File: src/rtl/fetch_unit.sv
// Instruction fetch and PC sequencing for the single-cycle MIPS core.
// Holds PC and IR, fetches over a req/ack handshake, and selects the next PC.
//
// state    | meaning
// ---------+---------------------------------------------------------------
// ST_FETCH | imem_req high at imem_addr = pc; waits for imem_ack, loads IR
// ST_EXEC  | inst_valid high; holds while stall, else pc <= next_pc
module fetch_unit #(
    parameter logic [31:0] RESET_PC = 32'h0000_0000
) (
    input  logic        clk,
    input  logic        rst,
    output logic        imem_req,
    output logic [31:0] imem_addr,
    input  logic        imem_ack,
    input  logic [31:0] imem_rdata,
    input  logic        stall,
    input  logic        pc_src,
    input  logic        pc_jump,
    input  logic        jump_sel,
    input  logic [31:0] rs_data,
    output logic        inst_valid,
    output logic [5:0]  opcode,
    output logic [4:0]  rs,
    output logic [4:0]  rt,
    output logic [4:0]  rd,
    output logic [5:0]  func,
    output logic [15:0] imm,
    output logic [31:0] pc,
    output logic [31:0] pc_plus4,
    output logic        misalign_err
);

    typedef enum logic {
        ST_FETCH = 1'b0,
        ST_EXEC  = 1'b1
    } state_t;

    state_t      state;
    logic [31:0] ir;
    logic [31:0] branch_off;
    logic [31:0] next_pc;
    logic        jr_misaligned;

    // Handshake outputs decode straight from the state flop, so they only move on clock edges.
    assign imem_req   = (state == ST_FETCH);
    assign inst_valid = (state == ST_EXEC);
    assign imem_addr  = pc;

    assign opcode = ir[31:26];
    assign rs     = ir[25:21];
    assign rt     = ir[20:16];
    assign rd     = ir[15:11];
    assign func   = ir[5:0];
    assign imm    = ir[15:0];

    assign pc_plus4      = pc + 32'd4;
    assign branch_off    = {{14{ir[15]}}, ir[15:0], 2'b00};
    assign jr_misaligned = pc_jump && !jump_sel && (rs_data[1:0] != 2'b00);

    always_comb begin
        next_pc = pc_plus4;
        if (pc_jump && jump_sel) begin
            next_pc = {pc_plus4[31:28], ir[25:0], 2'b00};
        end else if (pc_jump) begin
            next_pc = {rs_data[31:2], 2'b00};
        end else if (pc_src) begin
            next_pc = pc_plus4 + branch_off;
        end
    end

    always_ff @(posedge clk) begin
        if (rst) begin
            state        <= ST_FETCH;
            pc           <= RESET_PC;
            ir           <= 32'h0000_0000;
            misalign_err <= 1'b0;
        end else begin
            case (state)
                ST_FETCH: begin
                    if (imem_ack) begin
                        ir    <= imem_rdata;
                        state <= ST_EXEC;
                    end
                end
                ST_EXEC: begin
                    if (!stall) begin
                        pc    <= next_pc;
                        state <= ST_FETCH;
                        if (jr_misaligned) begin
                            misalign_err <= 1'b1;
                        end
                    end
                end
                default: state <= ST_FETCH;
            endcase
        end
    end

endmodule
File: config.mk
export PLATFORM = asap7
export DESIGN_NAME = fetch_unit
export DESIGN_NICKNAME = d
export VERILOG_FILES = /design/src/rtl/fetch_unit.sv
export SDC_FILE = /design/constraint.sdc
export NUM_CORES = 1
export LEC_CHECK = 0
export ABC_AREA = 1
export BUFFER_PORTS_ARGS = -buffer_cell BUFx4_ASAP7_75t_R
export CAP_MARGIN = 30
export CORE_ASPECT_RATIO = 0.6
export CORE_UTILIZATION = 43
export CORNER = TC
export CTS_CLUSTER_SIZE = 30
export DETAILED_ROUTE_END_ITERATION = 6
export GPL_TIMING_DRIVEN = 0
export HOLD_SLACK_MARGIN = 12.0
export PLACE_DENSITY = 0.71
export SLEW_MARGIN = 20
export SYNTH_ARGS = -nofsm -noshare
export SYNTH_HDL_FRONTEND = slang
export SYNTH_SLANG_ARGS = --single-unit
File: constraint.sdc
# times in ps, capacitances in fF
create_clock -name clk -period 550 [get_ports clk]
set_clock_uncertainty 15 [all_clocks]
set_input_delay 110 -clock clk [delete_from_list [all_inputs] [get_ports clk]]
set_output_delay 110 -clock clk [all_outputs]
set_load 0.5 [all_outputs]
==> qor_table.md, run 1 <==
| Item | Reported | Unit |
|:---|:---|:---|
| DRC violations left | 0 | - |
| CTS Root Cell | BUFx4_ASAP7_75t_R | - |
| Status | finished, final reports clean | - |
| Max transition margin | 0.686 | - |
| Total power divided by cell area | 3670 | nW/um^2 |
| Length of routed wiring on M2 | 1390 | um |
| Launching element type of the critical path | flip-flop | - |
| Net count, final | 1,293 | - |
| Leakage | 131 | nW |
| Slew Viols, Final | 0 | - |
| DRT antenna net count | 0 | - |
| Die W | 22.4 | um |
| Worst Max-Slew Pin Slew | 101 | ps |
| Placed cell area | 132 | sq um |
| Gr ovfl total | 0 | - |
| Inserted Diodes | 0 | - |
| Final critical-path share of the clock period | 0.965 | - |
| Number of I/O port buffers | 206 | - |
| Overall fraction of global-route tracks in use | 0.125 | - |
| Final design utilization | 0.541 | - |
| Post-Route Hold Slack | 52.0 | ps |
| Area growth from synthesis to layout | 24.4 | % |
| Core Rows | 45 | - |
| CTS tree | done | - |
| Final cell count without fillers | 1,314 | - |
| Critical Setup Path Class | flip-flop to output port | - |
| Setup Viol. Count Final | 0 | - |
| Total of warnings raised by yosys | 1 | - |
| Routed via count | 9,724 | - |
| Signal arrival time at the worst endpoint | 406 | ps |
| Via count of the first global-routing pass | 8,339 | - |
| DRT Wirelength | 3380 | um |
| Number of cells on the worst reg-to-reg path | 17 | - |
| Setup repair after global routing missed its margin | false | - |
| I/O Pins | 213 | - |
| Cell area after synthesis | 108 | sq um |
| Core Box Area | 248 | sq um |
| Clock Sinks | 64 | - |
| Later-pin clock latency in the skew report | 66 | ps |
| Detail-routed via count per cell | 7.40 | - |
| Post-CTS Hold Buffers | 0 | - |
| Shortest clock period the worst path allows after layout | 531 | ps |
| Register area share after synthesis | 0.173 | - |
| Req. time, crit path | 425 | ps |
| Initial standard-cell utilization of the core | 0.435 | - |
| F_max | 1880 | MHz |
| Global-route wire length before repair | 4890 | um |
| Cell Count Post-Placement | 1,299 | - |
| Worst Path Max Fanout | 7 | - |
| Post-route total power | 0.492 | mW |
| Syn_area_per_cell | 0.108 | sq um |
| Share of post-route cells with drive strength above 1 | 0.400 | - |
| Pin count of the biggest net entering global routing | 12 | - |
| Total Neg Setup Slack | 0 | ps |
| Max Cap Viol | 0 | - |
| Final non-filler cell area | 134 | sq um |
| Synthesized instance count | 998 | - |
| Least setup slack across all paths after layout | 19.3 | ps |
| Final hold violations | 0 | - |
| Endpoint class of the critical path | output port | - |
| Number of violations reported at the end of detailed-routing iteration 0 | 186 | - |
| Uppermost layer routed | M5 | - |
| Amount of wire on M4 after detailed routing | 638 | um |
| Area of the die | 320 | sq um |
| Post-Place Setup Slack | 24.9 | ps |
| Clock H-tree levels | 3 | - |
| Flops & latches, synth | 64 | - |
| Post-detail-place hpwl | 2810 | um |
| M3 Routed Length | 1250 | um |
| Num CTS Buffers | 9 | - |
| Max IR drop VDD | 1.56 | mV |
| Post-synth cell types | 39 | - |
| Cell depth of the worst min-delay path | 1 | - |
| Length of the first detailed-routing pass in iterations | 4 | - |
| Wire per inst | 2.57 | um |
| Bufs on Longest Clock Path | 2 | - |
| Die Ht | 14.3 | um |
| Clock-pin slew on the worst setup and hold paths | 24 | ps |
| Final weighted congestion of routability-driven global placement | 0.628 | - |
| HP Class | flip-flop to flip-flop | - |
[cells in the mapped netlist]
library cell	count	share of area
AND4x1_ASAP7_75t_R	3	0.0028
XOR2x2_ASAP7_75t_R	48	0.071
INVx3_ASAP7_75t_R	2	0.0014
AO22x1_ASAP7_75t_R	2	0.0024
AO22x2_ASAP7_75t_R	1	0.0014
OAI22x1_ASAP7_75t_R	4	0.0054
NOR2x1_ASAP7_75t_R	95	0.077
NAND3x1_ASAP7_75t_R	22	0.033
NAND2x2_ASAP7_75t_R	8	0.011
NAND2x1_ASAP7_75t_R	161	0.13
BUFx4f_ASAP7_75t_R	2	0.0022
AND2x4_ASAP7_75t_R	1	0.0014
AND2x2_ASAP7_75t_R	27	0.022
OAI21x1_ASAP7_75t_R	73	0.079
AOI21x1_ASAP7_75t_R	65	0.070
INVx2_ASAP7_75t_R	3	0.0016
INVx1_ASAP7_75t_R	140	0.057
BUFx2_ASAP7_75t_R	83	0.056
BUFx4_ASAP7_75t_R	1	0.00095
MAJx2_ASAP7_75t_R	2	0.0024
AO21x1_ASAP7_75t_R	61	0.049
OA211x2_ASAP7_75t_R	35	0.038
AOI221x1_ASAP7_75t_R	5	0.0095
FAx1_ASAP7_75t_R	2	0.0038
OR2x2_ASAP7_75t_R	2	0.0016
TIELOx1_ASAP7_75t_R	1	0.00041
AO31x2_ASAP7_75t_R	1	0.0022
BUFx3_ASAP7_75t_R	1	0.00081
NOR3x1_ASAP7_75t_R	7	0.010
AO221x1_ASAP7_75t_R	4	0.0054
OR3x1_ASAP7_75t_R	2	0.0016
AO32x1_ASAP7_75t_R	7	0.0076
XNOR2x2_ASAP7_75t_R	2	0.0030
NOR2x2_ASAP7_75t_R	12	0.016
DFFHQNx1_ASAP7_75t_R	64	0.17
AND3x1_ASAP7_75t_R	8	0.0065
OA21x2_ASAP7_75t_R	36	0.034
AOI211x1_ASAP7_75t_R	2	0.0032
XOR2x1_ASAP7_75t_R	3	0.0049
[area by class of cell]
| type | instances | area (sq um) |
|---|---|---|
| Sequential cell | 64 | 18.7 |
| Tie cell | 6 | 0.262 |
| Timing Repair Buffer | 206 | 21.0 |
| Buffer | 87 | 6.47 |
| Fill cell | 1408 | 114 |
| Tap cell | 90 | 2.62 |
| Multi-Input combinational cell | 701 | 76.3 |
| Clock inverter | 2 | 0.146 |
| Inverter | 145 | 6.44 |
| Clock buffer | 13 | 2.20 |
[power breakdown]
group | switching (mW) | internal [mW] | leakage, nW
clock | 0.0555 | 0.0820 | 3.27
combinational | 0.0961 | 0.0976 | 113
sequential | 0.0117 | 0.149 | 14.4
[layout by cell type (no fill, tap or decap), types with 4 or more instances in the layout]
cell type,n
AO32x1_ASAP7_75t_R,7
OAI22x1_ASAP7_75t_R,4
NOR2x1_ASAP7_75t_R,94
OA21x2_ASAP7_75t_R,36
AND2x2_ASAP7_75t_R,27
NAND2x1_ASAP7_75t_R,161
XOR2x2_ASAP7_75t_R,48
AOI221x1_ASAP7_75t_R,5
OA211x2_ASAP7_75t_R,35
TIELOx1_ASAP7_75t_R,6
INVx1_ASAP7_75t_R,140
OAI21x1_ASAP7_75t_R,73
AND3x1_ASAP7_75t_R,8
NOR3x1_ASAP7_75t_R,7
AO221x1_ASAP7_75t_R,4
BUFx2_ASAP7_75t_R,83
NAND2x2_ASAP7_75t_R,8
AOI21x1_ASAP7_75t_R,65
INVx3_ASAP7_75t_R,4
DFFHQNx1_ASAP7_75t_R,63
NAND3x1_ASAP7_75t_R,22
BUFx4_ASAP7_75t_R,216
NOR2x2_ASAP7_75t_R,13
AO21x1_ASAP7_75t_R,61
[repair_timing]
| item | 4_1_cts | 5_1_grt |
|---|---|---|
| setup buffers | 0 | 0 |
| endpoints found under the hold margin | 0 | 0 |
| setup endpoints to repair | 0 | 6 |
| resized for setup | 0 | 2 |
[sequential cells by signal (all words and copies together), names as in the netlist]
signal,flops
misalign_err,1
imem_addr,30
inst_valid,1
ir,32
[cells by family after synthesis]
logic type	after synthesis	share of synthesized area
adders and majority gates	4	0.00622
and+or+nand+nor	348	0.314
DFF	64	0.173
buffers and inverters	232	0.120
other	1	0.000406
xor gates and xnor gates	53	0.0792
AOI/OAI and AO/OA	296	0.308
[worst max-delay path, cell delays in order, from the launching register on]
cell and delay, ps:
DFFHQNx2_ASAP7_75t_R 73, NOR2x2_ASAP7_75t_R 31, NAND2x2_ASAP7_75t_R 36, NOR2x2_ASAP7_75t_R 30, NAND2x2_ASAP7_75t_R 40, NOR2x2_ASAP7_75t_R 31, NAND2x1_ASAP7_75t_R 29, NAND2x1_ASAP7_75t_R 21
INVx1_ASAP7_75t_R 16, BUFx4_ASAP7_75t_R 25
[path summary, 6_finish.rpt]
| kind | startpoint | endpoint | slack [ps] |
|---|---|---|---|
| worst min register to register | imem_addr[11] | imem_addr[11] | 52 |
| worst max register to register | imem_addr[2] | imem_addr[28] | 25 |
| worst min-delay path | imem_addr[11] | imem_addr[11] | 52 |
| worst max-delay path | imem_addr[2] | pc_plus4[25] | 19 |
[layer usage]
| metal | up-vias | global-route usage |
|---|---|---|
| M7 | - | 0 |
| M6 | 0 | 0 |
| M5 | 0 | 0.0241 |
| M4 | 153 | 0.0679 |
| M3 | 913 | 0.189 |
| M2 | 5045 | 0.336 |
| M1 | 3613 | - |
Note: power is estimated with default switching activity, not from simulation.
==> run 2: changes to the inputs <==
--- a/config.mk
+++ b/config.mk
@@ -15,7 +15,7 @@
 export DETAILED_ROUTE_END_ITERATION = 6
 export GPL_TIMING_DRIVEN = 0
 export HOLD_SLACK_MARGIN = 12.0
-export PLACE_DENSITY = 0.71
+export PLACE_DENSITY = 0.73
 export SLEW_MARGIN = 20
 export SYNTH_ARGS = -nofsm -noshare
 export SYNTH_HDL_FRONTEND = slang
==> qor_table.md, run 2 (synthesis results as in run 1) <==
| Item | Reported | Unit | Delta |
|:---|:---|:---|:---|
| Max reg flops | 32 | - | unchanged |
| Number of violations reported at the end of detailed-routing iteration 0 | 172 | - | -7.5% |
| Via count of the first global-routing pass | 8,443 | - | +1.2% |
| Commonest cells after routing, fill and taps aside | BUFx4_ASAP7_75t_R (216), NAND2x1_ASAP7_75t_R (161), INVx1_ASAP7_75t_R (140), NOR2x1_ASAP7_75t_R (94), BUFx2_ASAP7_75t_R (83) | - |  |
| Area growth from synthesis to layout | 24.3 | % | about the same |
| Register-to-register path setup slack | 22 | ps | -2 ps |
| Number of post-CTS setup repair buffers | 0 | - | unchanged |
| Core Box Area | 248 | sq um | unchanged |
| Inserted Diodes | 0 | - | unchanged |
| Clock Sinks | 64 | - | unchanged |
| Reg-to-reg critical path endpoint | imem_addr[28] | - |  |
| Biggest register | ir | - |  |
| Startpoint of the lowest-slack register-to-register path | imem_addr[4] | - |  |
| Area of the die | 320 | sq um | unchanged |
| Clock-pin slew on the worst setup and hold paths | 25 | ps | about the same |
| Initial standard-cell utilization of the core | 0.435 | - | unchanged |
| Setup repair after global routing missed its margin | false | - |  |
| Endpoint class of the critical path | output port | - |  |
| Num CTS Buffers | 9 | - | unchanged |
| Post-Place Setup Slack | 21.4 | ps | -3.54 ps |
| Capture point of the critical path | pc_plus4[25] | - |  |
| Final critical-path share of the clock period | 0.964 | - | -0.000997 |
| Number of I/O port buffers | 206 | - | unchanged |
| Later-pin clock latency in the skew report | 68 | ps | +2 ps |
| Die Ht | 14.3 | um | unchanged |
| Least setup slack across all paths after layout | 19.8 | ps | +0.548 ps |
| Status | finished, final reports clean | - |  |
| Max transition margin | 0.678 | - | -0.00756 |
| Final hold violations | 0 | - | unchanged |
| Max IR drop VDD | 1.61 | mV | +3.4% |
| Filler cells | 1,430 | - | +1.6% |
| CP startpoint | imem_addr[4] | - |  |
| Worst Path Max Fanout | 7 | - | unchanged |
| Detail-routed via count per cell | 7.35 | - | -0.70% |
| Net count, final | 1,293 | - | unchanged |
| Seq. cell area | 18.7 | sq um | unchanged |
| Total area of multi-input combinational cells | 76.3 | sq um | unchanged |
| Number of cells on the worst reg-to-reg path | 17 | - | unchanged |
| Global-route wire length before repair | 4970 | um | +1.6% |
| Cell chain of the critical path | NOR2x1 > NAND2x2 > NOR2x2 > NAND2x2 > NOR2x2 > NAND2x1 > NAND2x1 > INVx1 > BUFx4 | - |  |
| CTS Root Cell | BUFx4_ASAP7_75t_R | - |  |
| Req. time, crit path | 425 | ps | about the same |
| DRT Wirelength | 3420 | um | +1.2% |
| Routed via count | 9,663 | - | -0.63% |
| Shortest clock period the worst path allows after layout | 530 | ps | -0.548 ps |
| Cell Count Post-Placement | 1,299 | - | unchanged |
| DRT antenna net count | 0 | - | unchanged |
| Signal arrival time at the worst endpoint | 405 | ps | about the same |
| Die W | 22.4 | um | unchanged |
| Clock H-tree levels | 3 | - | unchanged |
| Setup Viol. Count Final | 0 | - | unchanged |
| Pin count of the biggest net entering global routing | 13 | - | +1 |
| Launching element type of the critical path | flip-flop | - |  |
| Share of post-route cells with drive strength above 1 | 0.401 | - | +0.000490 |
| Post-detail-place hpwl | 2840 | um | +1.1% |
| Length of the first detailed-routing pass in iterations | 6 | - | +2 |
| Leakage | 130 | nW | -0.17% |
| I/O Pins | 213 | - | unchanged |
| Beginning of the worst hold path | imem_addr[11] | - |  |
| Total Neg Setup Slack | 0 | ps | unchanged |
| Final cell count without fillers | 1,315 | - | +0.076% |
| Commonest non-fill, non-tap cell in the layout | BUFx4_ASAP7_75t_R | - |  |
| HP Class | flip-flop to flip-flop | - |  |
| Slew Viols, Final | 0 | - | unchanged |
| Wire per inst | 2.60 | um | +1.1% |
| DRC violations left | 0 | - | unchanged |
| Core Rows | 45 | - | unchanged |
| CTS tree | done | - |  |
| Max Cap Viol | 0 | - | unchanged |
| Overall fraction of global-route tracks in use | 0.127 | - | +0.00197 |
| Total power divided by cell area | 3640 | nW/um^2 | -0.76% |
| Post-CTS Hold Buffers | 0 | - | unchanged |
| Bufs on Longest Clock Path | 2 | - | unchanged |
| Crit path largest cell delay | 70 | ps | -3 ps |
| Critical path's slowest cell | DFFHQNx1_ASAP7_75t_R | - |  |
| Gr ovfl total | 0 | - | unchanged |
| Critical Setup Path Class | flip-flop to output port | - |  |
| F_max | 1890 | MHz | +0.10% |
| Final weighted congestion of routability-driven global placement | 0.629 | - | +0.14% |
| Post-route total power | 0.488 | mW | -0.82% |
| Post-Route Hold Slack | 51.0 | ps | -0.964 ps |
| Worst Max-Slew Pin Slew | 103 | ps | +2.42 ps |
[run 2: changes by cell type in the layout (fill, tap and decap cells not counted)]
cell | previous run | this run
BUFx10_ASAP7_75t_R | 2 | 0
BUFx4f_ASAP7_75t_R | 2 | 3
INVx5_ASAP7_75t_R | 0 | 2
[run 2: routing by layer]
layer  share of wire  routed length (um)  vias up  global-route usage
M1                 -                   -     3613                   -
M2              0.42                1430     4989               0.347
M3              0.37                1250      916               0.189
M4              0.19                 641      143              0.0661
M5             0.029                  99        2              0.0252
M6           0.00029                   1        0                   0
M7                 0                   0        -                   0
[run 2: final cells by class]
cell class | count | area share
multi-input combinational | 701 | 0.569
timing repair buffer | 206 | 0.157
sequential | 64 | 0.139
clock inverter | 4 | 0.00261
inverter | 145 | 0.0481
tap | 90 | 0.0196
tie | 6 | 0.00196
buffer | 87 | 0.0483
clock buffer | 12 | 0.0142
[run 2: through the flow]
step           instance area (sq um)  utilization
2_1_floorplan                    108            -
3_3_place_gp                     132        0.531
3_5_place_dp                     132        0.531
4_1_cts                          134        0.540
5_1_grt                          134        0.541
6_report                         134        0.541
[run 2: worst max-delay path: cells and delay by family, from the launching register on]
| kind | cells | cell delay (ps) |
|---|---|---|
| AND/OR/NAND/NOR | 7 | 221 |
| buffers and inverters | 2 | 40 |
| flip-flops | 1 | 70 |
[run 2: worst min path at each step]
stage,endpoint,slack (ps),cells after the start
after floorplan,imem_addr[11],45,1
after CTS,imem_addr[11],50,1
after detailed placement,imem_addr[11],50,1
final,imem_addr[11],51,1
after global placement,imem_addr[11],50,1
after global routing,imem_addr[11],53,1
[run 2: power breakdown]
part / internal [mW] / total (mW) / switching, mW
Sequential: 0.149 / 0.160 / 0.0115
Combinational: 0.0976 / 0.194 / 0.0966
Clock: 0.0724 / 0.133 / 0.0608
[run 2: timing repair]
| item | in CTS | in global routing |
|---|---|---|
| endpoints found under the setup margin | 0 | 2 |
| resized for setup | 0 | 2 |
| hold endpoints to repair | 0 | 0 |
==> run 3: changes to the inputs <==
--- a/config.mk
+++ b/config.mk
@@ -5,7 +5,7 @@
 export SDC_FILE = /design/constraint.sdc
 export NUM_CORES = 1
 export LEC_CHECK = 0
-export ABC_AREA = 1
+export ABC_CLOCK_PERIOD_IN_PS = 550
 export BUFFER_PORTS_ARGS = -buffer_cell BUFx4_ASAP7_75t_R
 export CAP_MARGIN = 30
 export CORE_ASPECT_RATIO = 0.6
==> qor_table.md, run 3 <==
| Item | Reported | Unit | Delta |
|:---|:---|:---|:---|
| Status | finished, violations left | - |  |
| Failing checks | setup timing | - |  |
| Commonest non-fill, non-tap cell in the layout | BUFx4_ASAP7_75t_R | - |  |
| Initial standard-cell utilization of the core | 0.438 | - | +0.00325 |
| Final critical-path share of the clock period | 1.06 | - | +0.0972 |
| Amount of wire on M4 after detailed routing | 751 | um | +17% |
| Inserted Diodes | 0 | - | unchanged |
| Max IR drop VDD | 1.52 | mV | -6.0% |
| Signal arrival time at the worst endpoint | 625 | ps | +220 ps |
| Later-pin clock latency in the skew report | 68 | ps | about the same |
| Total Neg Setup Slack | -266 | ps | -266 ps |
| DRT antenna net count | 0 | - | unchanged |
| Biggest register | ir | - |  |
| Shortest clock period the worst path allows after layout | 584 | ps | +53.4 ps |
| Placed cell area | 128 | sq um | -2.5% |
| Die W | 22.1 | um | -1.4% |
| M3 Routed Length | 1400 | um | +12% |
| Core Rows | 44 | - | -2.2% |
| Final design utilization | 0.581 | - | +0.0403 |
| Final weighted congestion of routability-driven global placement | 0.633 | - | +0.72% |
| Critical Setup Path Class | flip-flop to flip-flop | - |  |
| Number of violations reported at the end of detailed-routing iteration 0 | 278 | - | +62% |
| Share of post-route cells with drive strength above 1 | 0.550 | - | +0.149 |
| Via count of the first global-routing pass | 9,029 | - | +6.9% |
| F_max | 1710 | MHz | -9.2% |
| Cell area after synthesis | 105 | sq um | -3.1% |
| Clock-pin slew on the worst setup and hold paths | 26 | ps | about the same |
| Uppermost layer routed | M6 | - |  |
| Die Ht | 14.1 | um | -1.3% |
| Max transition margin | 0.687 | - | +0.00925 |
| Num CTS Buffers | 9 | - | unchanged |
| Setup repair after global routing missed its margin | true | - |  |
| CP most frequent cell | OA21x2_ASAP7_75t_R | - |  |
| Max Cap Viol | 0 | - | unchanged |
| CTS Root Cell | BUFx4_ASAP7_75t_R | - |  |
| Gr ovfl total | 0 | - | unchanged |
| Launching element type of the critical path | flip-flop | - |  |
| Total power divided by cell area | 3650 | nW/um^2 | +0.14% |
| Length of the first detailed-routing pass in iterations | 4 | - | -2 |
| Number of I/O port buffers | 205 | - | -0.49% |
| Cell Count Post-Placement | 1,233 | - | -5.1% |
| Total of warnings raised by yosys | 1 | - | unchanged |
| Critical path's slowest cell | DFFHQNx1_ASAP7_75t_R | - |  |
| Overall fraction of global-route tracks in use | 0.135 | - | +0.00850 |
| Cell with the most instances after synthesis | BUFx2_ASAP7_75t_R | - |  |
| Count of buffer and inverter cells on the critical path | 3 | - | +1 |
| Async set or reset register ratio after synthesis | 0 | - | unchanged |
| Wire per inst | 2.76 | um | +6.4% |
| Top cell type's share of synthesized area | 0.178 | - | +0.00545 |
| Cell types occupying the most area after synthesis | DFFHQNx1_ASAP7_75t_R (18%), XNOR2x2_ASAP7_75t_R (7.8%), BUFx2_ASAP7_75t_R (7.5%) | - |  |
| Worst Max-Slew Pin Slew | 100 | ps | -2.96 ps |
| Flops & latches, synth | 64 | - | unchanged |
| Final hold violations | 0 | - | unchanged |
| Commonest cells after routing, fill and taps aside | BUFx4_ASAP7_75t_R (208), BUFx2_ASAP7_75t_R (99), INVx1_ASAP7_75t_R (89), NAND2x1_ASAP7_75t_R (81), DFFHQNx1_ASAP7_75t_R (61) | - |  |
| Family with the most delay on the worst path | compound AO/OA/AOI/OAI gates | - |  |
| I/O Pins | 213 | - | unchanged |
| Global-route wire length before repair | 5120 | um | +2.9% |
| Area leader, netlist | DFFHQNx1_ASAP7_75t_R | - |  |
| CTS tree | done | - |  |
| Area of the die | 312 | sq um | -2.7% |
| Req. time, crit path | 592 | ps | +167 ps |
| Routed via count | 10,579 | - | +9.5% |
| DRT Wirelength | 3610 | um | +5.6% |
| Synth top cells by count | BUFx2_ASAP7_75t_R (108), INVx1_ASAP7_75t_R (93), NAND2x1_ASAP7_75t_R (82) | - |  |
| Post-Place Setup Slack | -66.2 | ps | -87.6 ps |
| Leakage | 155 | nW | +19% |
| Net count, final | 1,285 | - | -0.62% |
| Top FF cell, synth | DFFHQNx1_ASAP7_75t_R | - |  |
| Cell chain of the critical path | BUFx6f > XOR2x2 > FAx1 > BUFx6f > OR4x1 > OA211x2 > OA21x2 > OA21x2 > OR4x1 > NAND3x1 > AO221x1 > BUFx3 > AND3x1 > AO31x2 > AND3x1 > OA21x2 > OA21x2 | - |  |
| Area growth from synthesis to layout | 32.6 | % |  |
| Pin count of the biggest net entering global routing | 14 | - | +1 |
| Slew Viols, Final | 0 | - | unchanged |
| Final cell count without fillers | 1,305 | - | -0.76% |
| DRC violations left | 0 | - | unchanged |
| Post-detail-place hpwl | 2800 | um | -1.5% |
| Clock H-tree levels | 3 | - | unchanged |
| Setup Viol. Count Final | 16 | - | +16 |
| Final non-filler cell area | 139 | sq um | +3.4% |
| Clock Sinks | 64 | - | unchanged |
| Length of routed wiring on M2 | 1330 | um | -6.5% |
| Post-synth cell types | 45 | - | +15% |
| Syn_area_per_cell | 0.112 | sq um | +3.5% |
| Detail-routed via count per cell | 8.11 | - | +10% |
| Least setup slack across all paths after layout | -33.6 | ps | -53.4 ps |
| Core Box Area | 239 | sq um | -3.8% |
| Register area share after synthesis | 0.178 | - | +0.00545 |
| Worst Path Max Fanout | 6 | - | -1 |
| Max reg flops | 32 | - | unchanged |
| Bufs on Longest Clock Path | 2 | - | unchanged |
| Endpoint class of the critical path | flip-flop | - |  |
| Crit path largest cell delay | 72 | ps | +2 ps |
| HP Class | flip-flop to flip-flop | - |  |
| Synthesized instance count | 935 | - | -6.3% |
==> run 3: changes by cell type after synthesis, moves of 26 or more <==
cell	previous run	this run
AND3x1_ASAP7_75t_R	8	43
OR4x1_ASAP7_75t_R	0	26
NAND2x1_ASAP7_75t_R	161	82
NOR2x1_ASAP7_75t_R	95	27
OAI21x1_ASAP7_75t_R	73	13
XOR2x2_ASAP7_75t_R	48	4
OR2x2_ASAP7_75t_R	2	28
INVx1_ASAP7_75t_R	140	93
AOI21x1_ASAP7_75t_R	65	10
OR3x1_ASAP7_75t_R	2	47
XNOR2x2_ASAP7_75t_R	2	51
==> run 3: layer usage <==
metal | track usage | vias up
M7 | 0 | -
M6 | 0 | 0
M5 | 0.0298 | 4
M4 | 0.0909 | 169
M3 | 0.214 | 1081
M2 | 0.334 | 5530
M1 | - | 3795
==> run 3: area by class of cell <==
cell class / count / area (sq um)
plain buffers: 115 / 9.27
clock inverters: 4 / 0.831
tie cells: 6 / 0.262
multi-input cells: 658 / 74.1
fillers: 1301 / 100
clock buffers: 12 / 2.00
repair buffers: 262 / 26.6
well taps: 88 / 2.57
inverters: 96 / 4.32
flip-flops and latches: 64 / 18.7
==> run 3: what timing repair did <==
action | in CTS | in global routing
setup buffers | 25 | 31
hold buffers | 0 | 0
pin swaps | 38 | 40
setup endpoints to repair | 33 | 27
gates cloned | 0 | 1
resized for setup | 29 | 22
==> run 3: per-stage QoR <==
stage | total power, mW | hold WS (ps)
2_1_floorplan | 0.292 | 48.8
3_3_place_gp | 0.356 | 53.0
3_5_place_dp | 0.357 | 52.4
4_1_cts | 0.498 | 52.5
5_1_grt | 0.517 | 51.1
6_report | 0.505 | 53.4
==> run 3: kinds of logic (layout without fill, tap and decap cells) <==
family                   count (synthesis)  after routing  synth area share
flip-flops                              64             64             0.178
AND/OR/NAND/NOR                        333            333             0.299
XOR/XNOR                                56             56            0.0860
buffers and inverters                  212            489             0.125
other                                    1              6          0.000418
AO/OA/AOI/OAI                          265            265             0.305
adder cells (fa/ha/maj)                  4              4           0.00641
==> run 3: report_power, final <==
group	total [mW]	internal, mW	switching [mW]
registers	0.158	0.149	0.00900
logic	0.204	0.112	0.0923
clock network	0.143	0.0777	0.0654
total	0.505	0.338	0.167
==> run 3: worst paths after layout <==
check                             startpoint            end  slack [ps]  cells past startpoint
worst min-delay path            misalign_err   misalign_err          53                      2
worst max-delay path            imem_addr[2]  imem_addr[30]         -34                     17
worst max register to register  imem_addr[2]  imem_addr[30]         -34                     17
worst min register to register  misalign_err   misalign_err          53                      2
==> run 3: worst min-delay path: stages (launching register included) <==
cell,delay (ps)
DFFHQNx1_ASAP7_75t_R,52
INVx1_ASAP7_75t_R,10
OA21x2_ASAP7_75t_R,23
